$ cat src/rtl/func_rom_burst_reader_pkg.sv
// Shared types and helpers for the function ROM burst reader.
// The ROM word for address a is a shifted left, with the vacated low bits
// filled with copies of a's MSB.
package func_rom_pkg;

  typedef enum logic {
    IDLE  = 1'b0,
    BURST = 1'b1
  } state_e;

  // Widths arrive as arguments so one function serves every parameterisation.
  function automatic logic [31:0] rom_word(input logic [31:0] addr,
                                           input int addr_w,
                                           input int data_w);
    logic [31:0] word;
    word = addr << (data_w - addr_w);
    if (addr[addr_w-1]) begin
      word = word | ((32'd1 << (data_w - addr_w)) - 32'd1);
    end
    return word;
  endfunction

  function automatic bit widths_ok(input int addr_w, input int data_w);
    return data_w >= addr_w;
  endfunction

endpackage

$ cat src/rtl/func_rom_burst_reader_if.sv
// Request/response handshake bundle for func_rom_burst_reader.
// rsp_parity exists only when FUNC_ROM_PARITY_EN is defined.
interface func_rom_burst_reader_if #(
  parameter int ADDR_W = 4,
  parameter int DATA_W = 5,
  parameter int LEN_W  = 4
);
  logic              req_valid;
  logic              req_ready;
  logic [ADDR_W-1:0] req_addr;
  logic [LEN_W-1:0]  req_len;
  logic              rsp_valid;
  logic              rsp_ready;
  logic [DATA_W-1:0] rsp_data;
  logic [ADDR_W-1:0] rsp_addr;
  logic              rsp_last;
`ifdef FUNC_ROM_PARITY_EN
  logic              rsp_parity;
`endif

  modport master (
    output req_valid, req_addr, req_len, rsp_ready,
    input  req_ready, rsp_valid, rsp_data, rsp_addr, rsp_last
`ifdef FUNC_ROM_PARITY_EN
    , input rsp_parity
`endif
  );

  modport slave (
    input  req_valid, req_addr, req_len, rsp_ready,
    output req_ready, rsp_valid, rsp_data, rsp_addr, rsp_last
`ifdef FUNC_ROM_PARITY_EN
    , output rsp_parity
`endif
  );

endinterface

$ cat src/rtl/func_rom_burst_reader_core.sv
// Combinational address-to-word lookup for the function ROM.
module func_rom_core
  import func_rom_pkg::*;
#(
  parameter int ADDR_W = 4,
  parameter int DATA_W = 5
) (
  input  logic [ADDR_W-1:0] addr,
  output logic [DATA_W-1:0] data
);

  assign data = DATA_W'(rom_word(32'(addr), ADDR_W, DATA_W));

endmodule

$ cat src/rtl/func_rom_burst_reader.sv
// Function ROM burst reader: single reads or wrapping bursts, one beat per
// cycle, full backpressure on the response side.
// Optional feature macro: FUNC_ROM_PARITY_EN adds registered rsp_parity.
//
//   state | meaning
//   IDLE  | no burst in flight; may accept a request when the output slot frees
//   BURST | loading follow-on beats of an accepted burst; requests refused
module func_rom_burst_reader
  import func_rom_pkg::*;
#(
  parameter int ADDR_W = 4,
  parameter int DATA_W = 5,
  parameter int LEN_W  = 4
) (
  input  logic                    clk,
  input  logic                    rst_n,
  func_rom_burst_reader_if.slave  bus,
  output logic                    busy
);

  if (!widths_ok(ADDR_W, DATA_W)) begin : g_width_check
    $error("func_rom_burst_reader: DATA_W must be >= ADDR_W");
  end

  state_e            state_q, state_d;
  logic [LEN_W-1:0]  remaining_q, remaining_d;
  logic              rsp_valid_q;
  logic              rsp_last_q;
  logic [DATA_W-1:0] rsp_data_q;
  // The registered beat address doubles as the burst address pointer.
  logic [ADDR_W-1:0] rsp_addr_q;

  logic              slot_free;
  logic              accept;
  logic              load;
  logic              load_last;
  logic [ADDR_W-1:0] load_addr;
  logic [DATA_W-1:0] load_data;

  assign slot_free     = !rsp_valid_q || bus.rsp_ready;
  assign bus.req_ready = (state_q == IDLE) && slot_free;
  assign accept        = bus.req_valid && bus.req_ready;

  func_rom_core #(
    .ADDR_W (ADDR_W),
    .DATA_W (DATA_W)
  ) u_core (
    .addr (load_addr),
    .data (load_data)
  );

  // State and beat-counter register.
  always_ff @(posedge clk or negedge rst_n) begin
    if (!rst_n) begin
      state_q     <= IDLE;
      remaining_q <= '0;
    end else begin
      state_q     <= state_d;
      remaining_q <= remaining_d;
    end
  end

  // Next state and decision whether a beat is loaded into the output slot.
  always_comb begin
    state_d     = state_q;
    remaining_d = remaining_q;
    load        = 1'b0;
    load_last   = 1'b0;
    load_addr   = rsp_addr_q + ADDR_W'(1);
    unique case (state_q)
      IDLE: begin
        if (accept) begin
          load      = 1'b1;
          load_addr = bus.req_addr;
          if (bus.req_len == '0) begin
            load_last = 1'b1;
          end else begin
            state_d     = BURST;
            remaining_d = bus.req_len;
          end
        end
      end
      BURST: begin
        if (slot_free) begin
          load        = 1'b1;
          remaining_d = remaining_q - LEN_W'(1);
          if (remaining_q == LEN_W'(1)) begin
            load_last = 1'b1;
            state_d   = IDLE;
          end
        end
      end
      default: begin
        state_d = IDLE;
      end
    endcase
  end

  // Output slot: load a new beat, or empty it after a handshake with no refill.
  always_ff @(posedge clk or negedge rst_n) begin
    if (!rst_n) begin
      rsp_valid_q <= 1'b0;
      rsp_last_q  <= 1'b0;
      rsp_data_q  <= '0;
      rsp_addr_q  <= '0;
    end else if (load) begin
      rsp_valid_q <= 1'b1;
      rsp_last_q  <= load_last;
      rsp_data_q  <= load_data;
      rsp_addr_q  <= load_addr;
    end else if (rsp_valid_q && bus.rsp_ready) begin
      rsp_valid_q <= 1'b0;
      rsp_last_q  <= 1'b0;
    end
  end

`ifdef FUNC_ROM_PARITY_EN
  logic rsp_parity_q;

  // Parity travels with the data word and stalls with it.
  always_ff @(posedge clk or negedge rst_n) begin
    if (!rst_n) begin
      rsp_parity_q <= 1'b0;
    end else if (load) begin
      rsp_parity_q <= ^load_data;
    end
  end

  assign bus.rsp_parity = rsp_parity_q;
`endif

  assign bus.rsp_valid = rsp_valid_q;
  assign bus.rsp_last  = rsp_last_q;
  assign bus.rsp_data  = rsp_data_q;
  assign bus.rsp_addr  = rsp_addr_q;
  assign busy          = (state_q != IDLE) || rsp_valid_q;

endmodule

$ cat src/flat_wrapper.sv
// flat-port wrapper written by rule: the top's interface ports become plain ports
module func_rom_burst_reader_flat import func_rom_pkg::*;
#(
  parameter int ADDR_W = 4,
  parameter int DATA_W = 5,
  parameter int LEN_W  = 4
)
  (clk, rst_n, busy, bus_req_valid, bus_req_addr, bus_req_len, bus_rsp_ready, bus_req_ready, bus_rsp_valid, bus_rsp_data, bus_rsp_addr, bus_rsp_last);
  func_rom_burst_reader_if #(.ADDR_W(ADDR_W), .DATA_W(DATA_W), .LEN_W(LEN_W)) bus_i ();
  input  logic clk;
  input  logic rst_n;
  output logic busy;
  input wire logic [$bits(bus_i.req_valid)-1:0] bus_req_valid;
  input wire logic [$bits(bus_i.req_addr)-1:0] bus_req_addr;
  input wire logic [$bits(bus_i.req_len)-1:0] bus_req_len;
  input wire logic [$bits(bus_i.rsp_ready)-1:0] bus_rsp_ready;
  output wire logic [$bits(bus_i.req_ready)-1:0] bus_req_ready;
  output wire logic [$bits(bus_i.rsp_valid)-1:0] bus_rsp_valid;
  output wire logic [$bits(bus_i.rsp_data)-1:0] bus_rsp_data;
  output wire logic [$bits(bus_i.rsp_addr)-1:0] bus_rsp_addr;
  output wire logic [$bits(bus_i.rsp_last)-1:0] bus_rsp_last;
  assign bus_i.req_valid = bus_req_valid;
  assign bus_i.req_addr = bus_req_addr;
  assign bus_i.req_len = bus_req_len;
  assign bus_i.rsp_ready = bus_rsp_ready;
  assign bus_req_ready = bus_i.req_ready;
  assign bus_rsp_valid = bus_i.rsp_valid;
  assign bus_rsp_data = bus_i.rsp_data;
  assign bus_rsp_addr = bus_i.rsp_addr;
  assign bus_rsp_last = bus_i.rsp_last;
  func_rom_burst_reader #(.ADDR_W(ADDR_W), .DATA_W(DATA_W), .LEN_W(LEN_W)) u_core (.clk(clk), .rst_n(rst_n), .bus(bus_i), .busy(busy));
endmodule
$ cat config.mk
export PLATFORM = asap7
export DESIGN_NAME = func_rom_burst_reader_flat
export DESIGN_NICKNAME = d
export VERILOG_FILES = /design/src/rtl/func_rom_burst_reader_pkg.sv /design/src/rtl/func_rom_burst_reader_if.sv /design/src/rtl/func_rom_burst_reader_core.sv /design/src/rtl/func_rom_burst_reader.sv /design/src/flat_wrapper.sv
export SDC_FILE = /design/constraint.sdc
export NUM_CORES = 1
export LEC_CHECK = 0
export BUFFER_PORTS_ARGS = -buffer_cell BUFx2_ASAP7_75t_R
export CORE_MARGIN = 2
export CORE_UTILIZATION = 45
export CORNER = TC
export DETAILED_ROUTE_END_ITERATION = 16
export PLACE_DENSITY = 0.72
export SETUP_SLACK_MARGIN = 10.0
export SYNTH_ARGS = -nofsm -noshare
export SYNTH_HDL_FRONTEND = slang
export SYNTH_SLANG_ARGS = --single-unit
$ cat constraint.sdc
# times in ps, capacitances in fF
create_clock -name clk -period 256 [get_ports clk]
set_input_delay 0 -clock clk [delete_from_list [all_inputs] [get_ports clk]]
set_output_delay 0 -clock clk [all_outputs]
set_load 2 [all_outputs]
; ---- Word level (Yosys, flattened, before mapping)
; Index checks and enable logic that the tools add are counted.
[op_classes]
add_sub_neg = 2
eq_ne = 4
mux = 23
bitwise_logic = 1
reduce_logical = 9
[op_table]
columns = cell, n
row1 = $mux 4, 5
row2 = $mux 1, 13
row3 = $pmux 4 s2, 1
row4 = $pmux 1 s2, 3
row5 = $mux 5, 1
row6 = $add 4x1->4 const B, 1
row7 = $eq 4x1->1 const B, 1
row8 = $logic_not 4->1, 1
row9 = $ne 2x2->1 const B, 2
row10 = $sub 4x1->4 const B, 1
row11 = $logic_and 1x1->1, 3
row12 = $reduce_and 3->1, 1
row13 = $logic_or 1x1->1, 2
row14 = $ne 2x1->1 const B, 1
row15 = $reduce_bool 2->1, 1
row16 = $logic_not 1->1, 1
row17 = $not 1->1, 1
[totals]
ff_bits = 16
input_bits = 12
output_inout_bits = 13
elab_cells = 45

; ---- Longest topological paths before layout
; Gate-level depths: netlist (run 1).
[depth]
ltp_word = 7
ltp_mapped = 5
mapped_depth_nobuf = 4

; ---- Modules after synthesis
; A second synthesis (run 1) with hierarchy kept.
[unflattened]
hier_cells = 114
area_unflattened_um2 = 14.842
[modules_own_cells]
columns = mod, n_inst, cells_each, area_each_um2
row1 = func_rom_burst_reader, 1, 109, 14.478
row2 = func_rom_core, 1, 5, 0.364

; ---- Worst setup path before layout (run 1)
; No wires, ideal clock.
[synth_path]
path_type = register to register
startpoint = register u_core.rsp_valid_q, in the netlist u_core.bus.rsp_valid
endpoint = register u_core.remaining_q[1]
setup_time_ps = 25.5
arrival_ps = 212.0
required_ps = 230.5
slack_ps = 18.5
stages_incl_launch_ff = 5
n_path_buf = 0
path_cell_list = DFFASRHQNx1 -> OA211x2 -> AO22x1 -> OA211x2 -> AOI21x1
[synth_between]
elab_chain_cells = 6
[synth_rtl]
columns = item, line_no
row1 = from (decl), func_rom_burst_reader.sv:27  ; logic rsp_valid_q;
row2 = from (signal assigned), func_rom_burst_reader.sv:102  ; rsp_valid_q <= 1'b0;
row3 = from (signal assigned), func_rom_burst_reader.sv:107  ; rsp_valid_q <= 1'b1;
row4 = from (signal assigned), func_rom_burst_reader.sv:112  ; rsp_valid_q <= 1'b0;
row5 = $logic_not 1->1 *, func_rom_burst_reader.sv:40  ; assign slot_free = !rsp_valid_q || bus.rsp_ready;
row6 = $logic_or 1x1->1 *, func_rom_burst_reader.sv:40
row7 = $logic_and 1x1->1, func_rom_burst_reader.sv:41  ; assign bus.req_ready = (state_q == IDLE) && slot_free;
row8 = $logic_and 1x1->1, func_rom_burst_reader.sv:42  ; assign accept = bus.req_valid && bus.req_ready;
row9 = $ne 2x1->1 (no line), -
row10 = $reduce_and 3->1 (no line) *, -
row11 = to (signal assigned), func_rom_burst_reader.sv:59  ; remaining_q <= remaining_d;
row12 = to (decl), func_rom_burst_reader.sv:26  ; logic [LEN_W-1:0] remaining_q, remaining_d;
; Mark *: on every way between the ends. The rest lies on a longest branch, timed or not.
; A chain may end at the register's enable or synchronous reset.

; ---- Worst setup path after layout (run 1)
[layout_path]
startpoint = register u_core.rsp_valid_q, in the netlist u_core.bus.rsp_valid
endpoint = register u_core.rsp_data_q[0], in the netlist u_core.bus.rsp_data[0]
[layout_between]
elab_chain_cells = 7
[layout_rtl]
columns = item, line_no
row1 = $logic_not 1->1 *, func_rom_burst_reader.sv:40
row2 = $logic_or 1x1->1 *, func_rom_burst_reader.sv:40
row3 = $logic_and 1x1->1, func_rom_burst_reader.sv:41
row4 = $logic_and 1x1->1, func_rom_burst_reader.sv:42
row5 = $mux 4, func_rom_burst_reader.sv:72  ; if (accept) begin
row6 = $mux 4, func_rom_burst_reader.sv:70  ; unique case (state_q)
row7 = $mux 5, func_rom_burst_reader_pkg.sv:17  ; if (addr[addr_w-1]) begin
row8 = to (signal assigned), func_rom_burst_reader.sv:109  ; rsp_data_q <= load_data;
row9 = to (decl), func_rom_burst_reader.sv:29  ; logic [DATA_W-1:0] rsp_data_q;
; Marked as above.

==> results of run 1 <==
[synthesized netlist by cell type (all sizes together)]
library cell	count	share of area
INV	9	0.039
NOR2	5	0.049
AO22	1	0.013
OA211	5	0.057
OR2	1	0.011
AO221	1	0.014
AND5	2	0.023
AND2	1	0.0086
AND3	1	0.0086
TIEHI	1	0.0043
AO21	2	0.017
NAND2	9	0.077
AO32	2	0.023
BUF	7	0.052
AOI21	3	0.034
OA21	5	0.050
OAI21	3	0.034
XOR2	1	0.016
OR3	3	0.026
OR4	2	0.020
AOI22	1	0.014
DFFASRHQN	11	0.41
[logic make-up after synthesis]
family | after synthesis | share of synthesized area
flops | 11 | 0.4092
compound gates | 23 | 0.2575
simple gates | 24 | 0.2232
buf+inv | 16 | 0.09013
xor+xnor | 1 | 0.01574
other cells | 1 | 0.004292
[how the worst max path moves through the flow]
stage	from	end	depth (start not counted)
finish	u_core.bus.rsp_valid$_DFFE_PN0P_	u_core.bus.rsp_data[0]$_DFFE_PN0P_	4
global route	u_core.bus.rsp_valid$_DFFE_PN0P_	u_core.remaining_q[1]$_DFFE_PN0P_	4
CTS	u_core.bus.rsp_valid$_DFFE_PN0P_	u_core.remaining_q[1]$_DFFE_PN0P_	4
detailed placement	u_core.bus.rsp_valid$_DFFE_PN0P_	u_core.remaining_q[1]$_DFFE_PN0P_	4
global placement	u_core.bus.rsp_valid$_DFFE_PN0P_	u_core.remaining_q[1]$_DFFE_PN0P_	4
floorplan	u_core.bus.rsp_valid$_DFFE_PN0P_	u_core.remaining_q[1]$_DFFE_PN0P_	4
[state kept, by name, indices dropped and copies added, names as in the netlist]
register	flops
u_core.remaining_q	4
u_core.bus.rsp_addr	3
u_core.bus.rsp_data	1
u_core.bus.rsp_last	1
u_core.bus.rsp_valid	1
u_core.state_q	1
[cell usage in the layout (no fill, tap or decap), types with 2 or more instances in the layout]
master / count
AO32x1_ASAP7_75t_R: 2
DFFASRHQNx1_ASAP7_75t_R: 11
OA211x2_ASAP7_75t_R: 5
OR3x1_ASAP7_75t_R: 3
AO21x1_ASAP7_75t_R: 2
OA21x2_ASAP7_75t_R: 5
TIEHIx1_ASAP7_75t_R: 11
NAND2x1_ASAP7_75t_R: 9
OR4x1_ASAP7_75t_R: 2
INVx1_ASAP7_75t_R: 9
AOI21x1_ASAP7_75t_R: 3
NOR2x1_ASAP7_75t_R: 4
AND5x1_ASAP7_75t_R: 2
OAI21x1_ASAP7_75t_R: 3
BUFx2_ASAP7_75t_R: 41
[metal layers]
layer	vias to the layer above	GRT usage
M1	341	-
M2	464	0.06998
M3	51	0.07920
M4	19	0.01849
M5	0	0.02247
M6	0	0
M7	-	0
[area by class of cell]
type	instances	area share
Tap cell	34	0.06925
Inverter	9	0.02749
Sequential cell	11	0.2912
Timing Repair Buffer	39	0.2047
Tie cell	11	0.03360
Multi-Input combinational cell	48	0.3534
Clock buffer	4	0.02037
[metrics by stage]
stage	setup WS, ps	power (mW)	cells
after floorplan	18.46	0.2555	86
after global placement	19.80	0.2927	139
after detailed placement	16.71	0.2938	139
after CTS	17.53	0.3293	155
after global routing	12.66	0.3421	156
final	17.22	0.3284	156
[critical path: stages (launching register included)]
cell	delay (ps)
DFFASRHQNx1_ASAP7_75t_R	83
NOR2x2_ASAP7_75t_R	25
OR4x1_ASAP7_75t_R	56
OR3x1_ASAP7_75t_R	34
OA211x2_ASAP7_75t_R	37
[power by group through the flow]
| stage | registers, mW | clock network, mW | logic (mW) |
|---|---|---|---|
| finish | 0.111 | 0.0335 | 0.184 |
| global placement | 0.113 | 0 | 0.180 |
| detailed placement | 0.113 | 0 | 0.181 |
| global route | 0.113 | 0.0359 | 0.193 |
| CTS | 0.111 | 0.0333 | 0.185 |
| floorplan | 0.112 | 0 | 0.144 |
==> out/summary.json, run 1 <==
{
  "clock_network": {
    "clock_slew_at_reported_path_ffs_ps": 22,
    "ctsHtreeMaxLevel": 1,
    "post_cts_resized": 0,
    "cts.sinks": 11,
    "cts_tree": "done",
    "cts-root-to-sink-buffers": 2,
    "cts_hold_buffers": 12,
    "number_of_buffers_inserted_by_post_cts_setup_repair": 0,
    "cts.root.buffer_cell": "BUFx2_ASAP7_75t_R",
    "number_of_buffers_added_by_the_clock_tree_synthesis_step": 3,
    "insertion_delay_of_the_later_clocked_pin_in_the_worst_skew_pair_ps": 40
  },
  "placed_design": {
    "number_of_input_and_output_port_buffers_inserted": 24,
    "gp_routability_congestion": 0.4868,
    "postPlaceCellArea_um2": 13.08,
    "place.detailed.hpwl_um": 191.4
  },
  "finish": {
    "multi_input_comb_area_um2": 5.059,
    "seq_area_um2": 4.170,
    "syn2layout_area_growth_pct": 40.49,
    "filler_cell_count": 106,
    "drive_above_1_share": 0.4672,
    "fin_util": 0.6640,
    "fin_area_um2": 14.32,
    "nNetsFinal": 135,
    "antenna_cells": 0
  },
  "routing": {
    "post-route-drc-count": 0,
    "number_of_iterations_in_the_first_detailed_routing_pass": 3,
    "route.detailed.vias_per_inst": 5.609,
    "wl_m2_um": 82,
    "detail_route.iter0.violations": 44,
    "ant_nets": 0,
    "route.final.wire_length_um": 240,
    "dr.max_layer_used": "M5",
    "m4WireLength_um": 20,
    "dr_wl_m3_um": 118,
    "routedWlPerCell_um": 1.538,
    "detailroute.via_count": 875
  },
  "critical_path": {
    "timing.critical_path.from_type": "flop",
    "worst_reg_to_reg_cells": 4,
    "setup.reg_to_reg.worst_slack_ps": 17,
    "cp_max_fo": 6,
    "crit_type": "flop to flop",
    "r2r-start": "u_core.bus.rsp_valid$_DFFE_PN0P_",
    "critical_path_required_time_ps": 293,
    "worst_r2r_endpoint": "u_core.bus.rsp_data[0]$_DFFE_PN0P_",
    "crit_arrival_ps": 276,
    "end_kind": "flop"
  },
  "floorplan": {
    "vertical_die_dimension_um": 8.758,
    "floorplan.initialDensity": 0.4726,
    "core.rowCount": 17,
    "design.portCount": 25,
    "placeableCoreArea_um2": 21.56,
    "die_area_um2": 76.70,
    "die_width_um": 8.758
  },
  "outcome": {
    "violations": "negative hold slack",
    "status": "finished, violations left"
  },
  "yosys": {
    "syn-cell-area_um2": 10.19,
    "ys_ff_latch": 11,
    "syn_avg_cell_area_um2": 0.1341,
    "yosys_warning_total": 1,
    "seq_total_area_yosys": 0.4092,
    "syn_inst": 76,
    "synth_cell_type_count": 24
  },
  "grt": {
    "grt_util_all_layers": 0.03885,
    "grt_pass1_wl_um": 384,
    "overflow": 0,
    "grt_start_max_net_pins": 15,
    "first_global_vias": 843
  },
  "timing": {
    "relative_max_transition_margin": 0.8056,
    "min_period_over_period": 0.9327,
    "drv_slew": 0,
    "rsz0062_at_grt": "no",
    "fmaxAchievable_ghz": 4.188,
    "fin_worst_skew_ps": 2.202,
    "setup-violations-final": 0,
    "worst_pin_slew_ps": 62.20,
    "final.hold.worst_slack_ps": -0.09980,
    "finalSetupTns_ps": 0,
    "final_hold_vio_count": 1,
    "timing.final.crit_period_ps": 238.8
  },
  "worst_hold_path": {
    "holdPathStages": 4,
    "worst_hold_path.endpoint": "u_core.remaining_q[2]$_DFFE_PN0P_",
    "hold_start": "bus_req_len[2]",
    "hold_path.class": "input port to flop"
  },
  "power": {
    "power_frac_comb": 0.559,
    "power.switching_fraction": 0.4109,
    "share_clk_of_total_power": 0.102,
    "power_report.internal_total_mw": 0.1934,
    "share_seq_of_total_power": 0.339,
    "leakage_nw": 9.904,
    "ir_drop_worst_case_vdd_mv": 7.164,
    "power_density_nw_per_um2": 22930,
    "power.switching_mw": 0.1349
  },
  "flow_run": {
    "max_cap_violations": 0
  }
}
Note: power is estimated with default switching activity, not from simulation.
==> run 2, diff against run 1 <==
--- a/config.mk
+++ b/config.mk
@@ -10,8 +10,10 @@
 export CORE_UTILIZATION = 45
 export CORNER = TC
 export DETAILED_ROUTE_END_ITERATION = 16
-export PLACE_DENSITY = 0.72
+export PLACE_DENSITY = 0.69
 export SETUP_SLACK_MARGIN = 10.0
 export SYNTH_ARGS = -nofsm -noshare
 export SYNTH_HDL_FRONTEND = slang
+export SYNTH_HIERARCHICAL = 1
+export SYNTH_MINIMUM_KEEP_SIZE = 0
 export SYNTH_SLANG_ARGS = --single-unit
==> run 2 against run 1 <==
Effect of this change: the flow now finishes without violations; largest power group unchanged; final cell count up 27%; synthesized cell count rose by 50%; sequential power is 44% higher; clock skew up 1.9 ps; flip-flop and latch count rose by 5; setup slack better by 13 ps; clock-buffer cell count is 1 lower; non-clock buffer count down 2.
==> out/summary.json, run 2 <==
{
  "yosys": {
    "yosys_warning_total": {"value": 34, "change": "+33"},
    "syn-cell-area": {"value": 14.84, "unit": "um2", "change": "+46%"},
    "yosys_most_used_dff": "DFFASRHQNx1_ASAP7_75t_R",
    "syn_avg_cell_area": {"value": 0.1302, "unit": "um2", "change": "-2.9%"},
    "synth_cell_type_count": {"value": 27, "change": "+13%"},
    "synth_async_sr_flop_share": {"value": 1.000, "change": "unchanged"},
    "synth_top_cells_by_count": "INVx1_ASAP7_75t_R, OA21x2_ASAP7_75t_R, DFFASRHQNx1_ASAP7_75t_R, NAND2x1_ASAP7_75t_R, BUFx2_ASAP7_75t_R",
    "syn_inst": {"value": 114, "change": "+50%"},
    "synthDominantCellAreaShare": {"value": 0.4086, "change": "-0.0005115"},
    "most_instantiated_library_cell_after_synthesis": "INVx1_ASAP7_75t_R",
    "seq_total_area_yosys": {"value": 0.4086, "change": "-0.0005115"},
    "synth_largest_area_cell": "DFFASRHQNx1_ASAP7_75t_R",
    "ys_ff_latch": {"value": 16, "change": "+5"},
    "synth_top_cells_by_area": "DFFASRHQNx1_ASAP7_75t_R, OA21x2_ASAP7_75t_R, NAND2x1_ASAP7_75t_R"
  },
  "clock_network": {
    "cts_tree": "done",
    "cts-root-to-sink-buffers": {"value": 2, "change": "unchanged"},
    "number_of_buffers_added_by_the_clock_tree_synthesis_step": {"value": 3, "change": "unchanged"},
    "clock_slew_at_reported_path_ffs": {"value": 28, "unit": "ps", "change": "+6 ps"},
    "ctsHtreeMaxLevel": {"value": 1, "change": "unchanged"},
    "cts.sinks": {"value": 16, "change": "+5"},
    "number_of_buffers_inserted_by_post_cts_setup_repair": {"value": 0, "change": "unchanged"},
    "insertion_delay_of_the_later_clocked_pin_in_the_worst_skew_pair": {"value": 44, "unit": "ps", "change": "+3 ps"},
    "cts.root.buffer_cell": "BUFx2_ASAP7_75t_R"
  },
  "timing": {
    "rsz0062_at_grt": "no",
    "timing.final.crit_period": {"value": 226.2, "unit": "ps", "change": "-12.56 ps"},
    "setup-violations-final": {"value": 0, "change": "unchanged"},
    "finalSetupTns": {"value": 0, "unit": "ps", "change": "unchanged"},
    "final_hold_vio_count": {"value": 0, "change": "-1"},
    "relative_max_transition_margin": {"value": 0.7754, "change": "-0.03025"},
    "drv_slew": {"value": 0, "change": "unchanged"},
    "timing.final.ws_setup": {"value": 29.78, "unit": "ps", "change": "+12.56 ps"},
    "worst_pin_slew": {"value": 71.88, "unit": "ps", "change": "+9.680 ps"},
    "min_period_over_period": {"value": 0.8837, "change": "-0.04907"},
    "fin_worst_skew": {"value": 4.060, "unit": "ps", "change": "+1.859 ps"},
    "fmaxAchievable": {"value": 4.421, "unit": "GHz", "change": "+5.6%"}
  },
  "power": {
    "leakage": {"value": 12.63, "unit": "nW", "change": "+28%"},
    "ir_drop_worst_case_vdd": {"value": 13.33, "unit": "mV", "change": "+86%"},
    "power.switching_fraction": {"value": 0.3784, "change": "-0.03251"},
    "power_report.internal_total": {"value": 0.2864, "unit": "mW", "change": "+48%"},
    "share_seq_of_total_power": {"value": 0.347, "change": "+0.008"},
    "share_clk_of_total_power": {"value": 0.075, "change": "-0.027"},
    "power.switching": {"value": 0.1743, "unit": "mW", "change": "+29%"},
    "power_frac_comb": {"value": 0.578, "change": "+0.019"},
    "fin_total_pwr": {"value": 0.4608, "unit": "mW", "change": "+40%"},
    "power_density": {"value": 24650, "unit": "nW/um2", "change": "+7.5%"}
  },
  "routing": {
    "number_of_iterations_in_the_first_detailed_routing_pass": {"value": 3, "change": "unchanged"},
    "route.final.wire_length": {"value": 292, "unit": "um", "change": "+22%"},
    "route.detailed.vias_per_inst": {"value": 5.621, "change": "+0.22%"},
    "routedWlPerCell": {"value": 1.475, "unit": "um", "change": "-4.1%"},
    "post-route-drc-count": {"value": 0, "change": "unchanged"},
    "ant_nets": {"value": 0, "change": "unchanged"},
    "detail_route.iter0.violations": {"value": 24, "change": "-45%"},
    "detailroute.via_count": {"value": 1113, "change": "+27%"}
  },
  "floorplan": {
    "vertical_die_dimension": {"value": 9.743, "unit": "um", "change": "+11%"},
    "placeableCoreArea": {"value": 30.62, "unit": "um2", "change": "+42%"},
    "core.rowCount": {"value": 20, "change": "+3"},
    "design.portCount": {"value": 25, "change": "unchanged"},
    "die_width": {"value": 9.743, "unit": "um", "change": "+11%"},
    "die_area": {"value": 94.93, "unit": "um2", "change": "+24%"},
    "floorplan.initialDensity": {"value": 0.4847, "change": "+0.01215"}
  },
  "finish": {
    "instances_no_fill": {"value": 198, "change": "+27%"},
    "layout.cells.most_common_list": "BUFx2_ASAP7_75t_R, INVx1_ASAP7_75t_R, OA21x2_ASAP7_75t_R",
    "final_common_cell": "BUFx2_ASAP7_75t_R",
    "multi_input_comb_area": {"value": 6.794, "unit": "um2", "change": "+34%"},
    "seq_area": {"value": 6.065, "unit": "um2", "change": "+45%"},
    "nNetsFinal": {"value": 172, "change": "+27%"},
    "drive_above_1_share": {"value": 0.4557, "change": "-0.01152"},
    "filler_cell_count": {"value": 182, "change": "+72%"},
    "fin_area": {"value": 18.69, "unit": "um2", "change": "+31%"},
    "syn2layout_area_growth_pct": 25.94,
    "antenna_cells": {"value": 0, "change": "unchanged"},
    "largest_register_ffs": {"value": 5, "change": "+1"}
  },
  "worst_hold_path": {
    "hold_path.class": "input port to asynchronous set/reset pin"
  },
  "grt": {
    "grt_util_all_layers": {"value": 0.03804, "change": "-0.0008124"},
    "grt_pass1_wl": {"value": 485, "unit": "um", "change": "+26%"},
    "overflow": {"value": 0, "change": "unchanged"},
    "first_global_vias": {"value": 1012, "change": "+20%"},
    "grt_start_max_net_pins": {"value": 19, "change": "+4"}
  },
  "critical_path": {
    "cp_slowest_stage_delay": {"value": 80, "unit": "ps", "change": "-3 ps"},
    "worst_path_max_delay_cell": "DFFASRHQNx1_ASAP7_75t_R",
    "end_kind": "flop",
    "crit_arrival": {"value": 254, "unit": "ps", "change": "-23 ps"},
    "timing.critical_path.from_type": "flop",
    "critical_path_required_time": {"value": 283, "unit": "ps", "change": "-10 ps"},
    "timing.critical_path.cells": "OR2x2 -> AND5x1 -> AOI221x1 -> AOI21x1",
    "worst_reg_to_reg_cells": {"value": 4, "change": "unchanged"},
    "cp_max_fo": {"value": 6, "change": "unchanged"},
    "crit_type": "flop to flop"
  },
  "placed_design": {
    "place.detailed.hpwl": {"value": 235.5, "unit": "um", "change": "+23%"},
    "gp_routability_congestion": {"value": 0.5235, "change": "+7.5%"},
    "placed_cells_incl_taps": {"value": 187, "change": "+35%"},
    "number_of_input_and_output_port_buffers_inserted": {"value": 24, "change": "unchanged"},
    "postPlaceCellArea": {"value": 17.89, "unit": "um2", "change": "+37%"},
    "place_ws": {"value": 24.28, "unit": "ps", "change": "+7.569 ps"}
  },
  "outcome": {
    "status": "finished clean"
  },
  "flow_run": {
    "max_cap_violations": {"value": 0, "change": "unchanged"}
  }
}
-- run 2: cell types whose count changed in the layout (fill, tap and decap cells not counted), sizes merged, moves of 4 or more --
cell and change:
NAND2 +5, INV +12, OA211 -4, OA21 +12, DFFASRHQN +5, TIEHI +5
-- run 2: final timing paths --
path | startpoint | slack, ps | end
min reg2reg | u_core/bus.rsp_last$_DFFE_PN0P_ | 58 | u_core/bus.rsp_last$_DFFE_PN0P_
max | u_core/bus.rsp_valid$_DFFE_PN0P_ | 30 | u_core/bus.rsp_last$_DFFE_PN0P_
min | rst_n | 5 | u_core/remaining_q[3]$_DFFE_PN0P_
max reg2reg | u_core/bus.rsp_valid$_DFFE_PN0P_ | 30 | u_core/bus.rsp_last$_DFFE_PN0P_
min in group clk | bus_req_valid | 6 | u_core/bus.rsp_last$_DFFE_PN0P_
max in group asynchronous | rst_n | 226 | u_core/bus.rsp_last$_DFFE_PN0P_
-- run 2: area by class of cell --
class	count	area share
Multi-Input combinational cell	65	0.3635
Sequential cell	16	0.3245
Timing Repair Buffer	37	0.1513
Tap cell	40	0.06240
Inverter	21	0.04914
Tie cell	16	0.03744
Clock buffer	3	0.01170
-- run 2: critical path: cells and delay by family (launching register included) --
family             cells  cell delay, ps
DFF                    1              80
AOI/OAI and AO/OA      2              40
and+or+nand+nor        2              90
-- run 2: kinds of logic after synthesis --
family / synth area share
buf+inv: 0.1306
other cells: 0.002947
simple gates: 0.1925
xor+xnor: 0.02161
compound gates: 0.2436
flops: 0.4086
-- run 2: metal layers --
layer | GRT usage | wire [um]
M7 | 0 | 0
M6 | 0 | 0
M5 | 0.01853 | 17
M4 | 0.02247 | 30
M3 | 0.06830 | 134
M2 | 0.07794 | 110
-- run 2: what timing repair did --
item                      CTS  global route
gates resized for setup     0             0
hold buffers                8             0
hold endpoints to repair   24             0
-- run 2: per-stage QoR --
step	utilization	hold WS, ps
2_1_floorplan	-	-21.16
3_3_place_gp	0.5843	11.00
3_5_place_dp	0.5843	11.54
4_1_cts	0.6105	4.437
5_1_grt	0.6105	4.460
6_report	0.6105	4.999
-- run 2: power by group through the flow --
stage	sequential, mW	clock (mW)	combinational [mW]
finish	0.160	0.0346	0.266
global route	0.163	0.0374	0.280
CTS	0.160	0.0349	0.269
detailed placement	0.162	0	0.266
global placement	0.162	0	0.264
floorplan	0.160	0	0.236
==> run 3, diff against run 2 <==
==> constraint.sdc (replaced) <==
# times in ps, capacitances in fF
create_clock -name clk -period 256 [get_ports clk]
set_input_delay 51.2 -clock clk [delete_from_list [all_inputs] [get_ports clk]]
set_output_delay 51.2 -clock clk [all_outputs]
set_load 2 [all_outputs]
==> run 3 against run 2 <==
Effect of this change: combinational power rose by 3%; global-route usage rose by 0.14 points; maximum frequency fell by 4.9%; register-to-register slack got worse by 5 ps; via count rose by 2.2%; design area fell by 0.86%; non-clock buffer count fell by 6; setup slack got worse by 12 ps; worst hold slack improved by 3.5 ps; critical endpoint is now bus_req_ready; largest power group unchanged.
==> out/summary.json, run 3 (same netlist as run 2, synthesis figures left out) <==
{
  "clock_network": {
    "ctsHtreeMaxLevel": {"value": 1, "change": "unchanged"},
    "number_of_buffers_added_by_the_clock_tree_synthesis_step": {"value": 3, "change": "unchanged"},
    "clock_slew_at_reported_path_ffs": {"value": 30, "unit": "ps", "change": "+2 ps"},
    "cts_tree": "done",
    "cts-root-to-sink-buffers": {"value": 2, "change": "unchanged"},
    "cts_hold_buffers": {"value": 0, "change": "-8"},
    "cts.root.buffer_cell": "BUFx2_ASAP7_75t_R",
    "cts.sinks": {"value": 16, "change": "unchanged"},
    "insertion_delay_of_the_later_clocked_pin_in_the_worst_skew_pair": {"value": 44, "unit": "ps", "change": "about the same"}
  },
  "finish": {
    "drive_above_1_share": {"value": 0.4379, "change": "-0.01779"},
    "layout.cells.most_common_list": "BUFx2_ASAP7_75t_R, INVx1_ASAP7_75t_R, OA21x2_ASAP7_75t_R",
    "largest_register_ffs": {"value": 5, "change": "unchanged"},
    "fin_area": {"value": 18.53, "unit": "um2", "change": "-0.86%"},
    "instances_no_fill": {"value": 193, "change": "-2.5%"},
    "final_common_cell": "BUFx2_ASAP7_75t_R",
    "syn2layout_area_growth_pct": 24.86,
    "nNetsFinal": {"value": 166, "change": "-3.5%"},
    "antenna_cells": {"value": 0, "change": "unchanged"}
  },
  "placed_design": {
    "number_of_input_and_output_port_buffers_inserted": {"value": 24, "change": "unchanged"},
    "gp_routability_congestion": {"value": 0.5183, "change": "-0.99%"},
    "postPlaceCellArea": {"value": 17.89, "unit": "um2", "change": "unchanged"},
    "placed_cells_incl_taps": {"value": 187, "change": "unchanged"},
    "place.detailed.hpwl": {"value": 240.3, "unit": "um", "change": "+2.0%"}
  },
  "timing": {
    "min_period_over_period": {"value": 0.9291, "change": "+0.04547"},
    "finalSetupTns": {"value": 0, "unit": "ps", "change": "unchanged"},
    "fmaxAchievable": {"value": 4.204, "unit": "GHz", "change": "-4.9%"},
    "fin_worst_skew": {"value": 3.587, "unit": "ps", "change": "-0.4731 ps"},
    "final.hold.worst_slack": {"value": 8.493, "unit": "ps", "change": "+3.493 ps"},
    "worst_pin_slew": {"value": 71.65, "unit": "ps", "change": "-0.2232 ps"},
    "setup-violations-final": {"value": 0, "change": "unchanged"},
    "drv_slew": {"value": 0, "change": "unchanged"},
    "final_hold_vio_count": {"value": 0, "change": "unchanged"},
    "relative_max_transition_margin": {"value": 0.7761, "change": "about the same"},
    "rsz0062_at_grt": "no",
    "timing.final.crit_period": {"value": 237.9, "unit": "ps", "change": "+11.64 ps"}
  },
  "routing": {
    "detailroute.via_count": {"value": 1137, "change": "+2.2%"},
    "post-route-drc-count": {"value": 0, "change": "unchanged"},
    "route.detailed.vias_per_inst": {"value": 5.891, "change": "+4.8%"},
    "detail_route.iter0.violations": {"value": 55, "change": "+130%"},
    "number_of_iterations_in_the_first_detailed_routing_pass": {"value": 2, "change": "-1"},
    "route.final.wire_length": {"value": 308, "unit": "um", "change": "+5.5%"},
    "routedWlPerCell": {"value": 1.596, "unit": "um", "change": "+8.2%"},
    "ant_nets": {"value": 0, "change": "unchanged"}
  },
  "floorplan": {
    "core.rowCount": {"value": 20, "change": "unchanged"},
    "design.portCount": {"value": 25, "change": "unchanged"},
    "die_width": {"value": 9.743, "unit": "um", "change": "unchanged"},
    "floorplan.initialDensity": {"value": 0.4847, "change": "unchanged"},
    "placeableCoreArea": {"value": 30.62, "unit": "um2", "change": "unchanged"},
    "die_area": {"value": 94.93, "unit": "um2", "change": "unchanged"},
    "vertical_die_dimension": {"value": 9.743, "unit": "um", "change": "unchanged"}
  },
  "grt": {
    "overflow": {"value": 0, "change": "unchanged"},
    "grt_start_max_net_pins": {"value": 19, "change": "unchanged"},
    "first_global_vias": {"value": 1021, "change": "+0.89%"},
    "grt_util_all_layers": {"value": 0.03943, "change": "+0.001386"},
    "grt_pass1_wl": {"value": 501, "unit": "um", "change": "+3.3%"}
  },
  "critical_path": {
    "end_kind": "primary output",
    "r2r-start": "u_core/state_q$_DFF_PN0_",
    "crit_arrival": {"value": 187, "unit": "ps", "change": "-67 ps"},
    "setup.reg_to_reg.worst_slack": {"value": 24, "unit": "ps", "change": "-5 ps"},
    "critical_path_required_time": {"value": 205, "unit": "ps", "change": "-79 ps"},
    "cp_max_fo": {"value": 4, "change": "-2"},
    "worst_r2r_endpoint": "u_core/remaining_q[3]$_DFFE_PN0P_",
    "timing.critical_path.from_type": "flop",
    "worst_reg_to_reg_cells": {"value": 6, "change": "+2"},
    "crit_type": "flop to primary output"
  },
  "power": {
    "power_density": {"value": 26040, "unit": "nW/um2", "change": "+5.6%"},
    "ir_drop_worst_case_vdd": {"value": 15.11, "unit": "mV", "change": "+13%"},
    "leakage": {"value": 12.81, "unit": "nW", "change": "+1.4%"}
  },
  "worst_hold_path": {
    "hold_path.class": "input port to asynchronous set/reset pin"
  },
  "outcome": {
    "status": "finished clean"
  },
  "flow_run": {
    "max_cap_violations": {"value": 0, "change": "unchanged"}
  }
}
[run 3: cell count changes in the layout (fill, tap and decap cells not counted), sizes merged]
cell / delta
BUF: -5
[run 3: report_power, final]
group	switching [mW]	total (mW)	internal, mW
Combinational	0.122	0.274	0.152
Clock	0.0239	0.0491	0.0251
Sequential	0.0327	0.160	0.127
[run 3: timing repair]
action / CTS / global route
gates resized for setup: 1 / 1
cloned: 0 / 0
endpoints found under the setup margin: 1 / 1
setup buffers: 2 / 0
hold endpoints to repair: 0 / 0
[run 3: how the worst max path moves through the flow]
stage / startpoint / end / slack (ps) / cells past startpoint
after floorplan: u_core/bus.rsp_valid$_DFFE_PN0P_ / u_core/bus.rsp_data[4]$_DFFE_PN0P_ / 26 / 6
after global placement: u_core/bus.rsp_valid$_DFFE_PN0P_ / u_core/bus.rsp_last$_DFFE_PN0P_ / 31 / 4
after detailed placement: u_core/bus.rsp_valid$_DFFE_PN0P_ / u_core/bus.rsp_last$_DFFE_PN0P_ / 26 / 4
after CTS: u_core/state_q$_DFF_PN0_ / bus_req_ready / 15 / 3
after global routing: u_core/state_q$_DFF_PN0_ / bus_req_ready / 12 / 3
final: u_core/state_q$_DFF_PN0_ / bus_req_ready / 18 / 3
[run 3: through the flow]
| stage | power [mW] | worst slack, ps | util |
|---|---|---|---|
| 3_3_place_gp | 0.4256 | 31.04 | 0.5843 |
| 6_report | 0.4826 | 18.14 | 0.6052 |
| 2_1_floorplan | 0.3961 | 25.98 | - |
| 5_1_grt | 0.5030 | 11.82 | 0.6052 |
| 4_1_cts | 0.4849 | 14.71 | 0.6048 |
| 3_5_place_dp | 0.4287 | 26.21 | 0.5843 |
[run 3: area by class of cell]
cell class / count / area (um2)
well taps: 40 / 1.166
multi-input cells: 65 / 6.794
repair buffers: 31 / 2.493
tie cells: 16 / 0.6998
fillers: 183 / 12.09
flip-flops and latches: 16 / 6.065
clock buffers: 4 / 0.3937
inverters: 21 / 0.9185
[run 3: critical path, stage by stage, from the launching register on]
cell	delay (ps)
DFFASRHQNx1_ASAP7_75t_R	67
BUFx6f_ASAP7_75t_R	23
OA21x2_ASAP7_75t_R	29
BUFx3_ASAP7_75t_R	23
[run 3: per-layer routing]
metal	track usage	wire (um)	vias to the layer above
M3	0.07268	150	79
M6	0	0	0
M1	-	-	432
M4	0.01706	31	13
M5	0.01179	10	0
M2	0.09061	116	613
M7	0	0	-
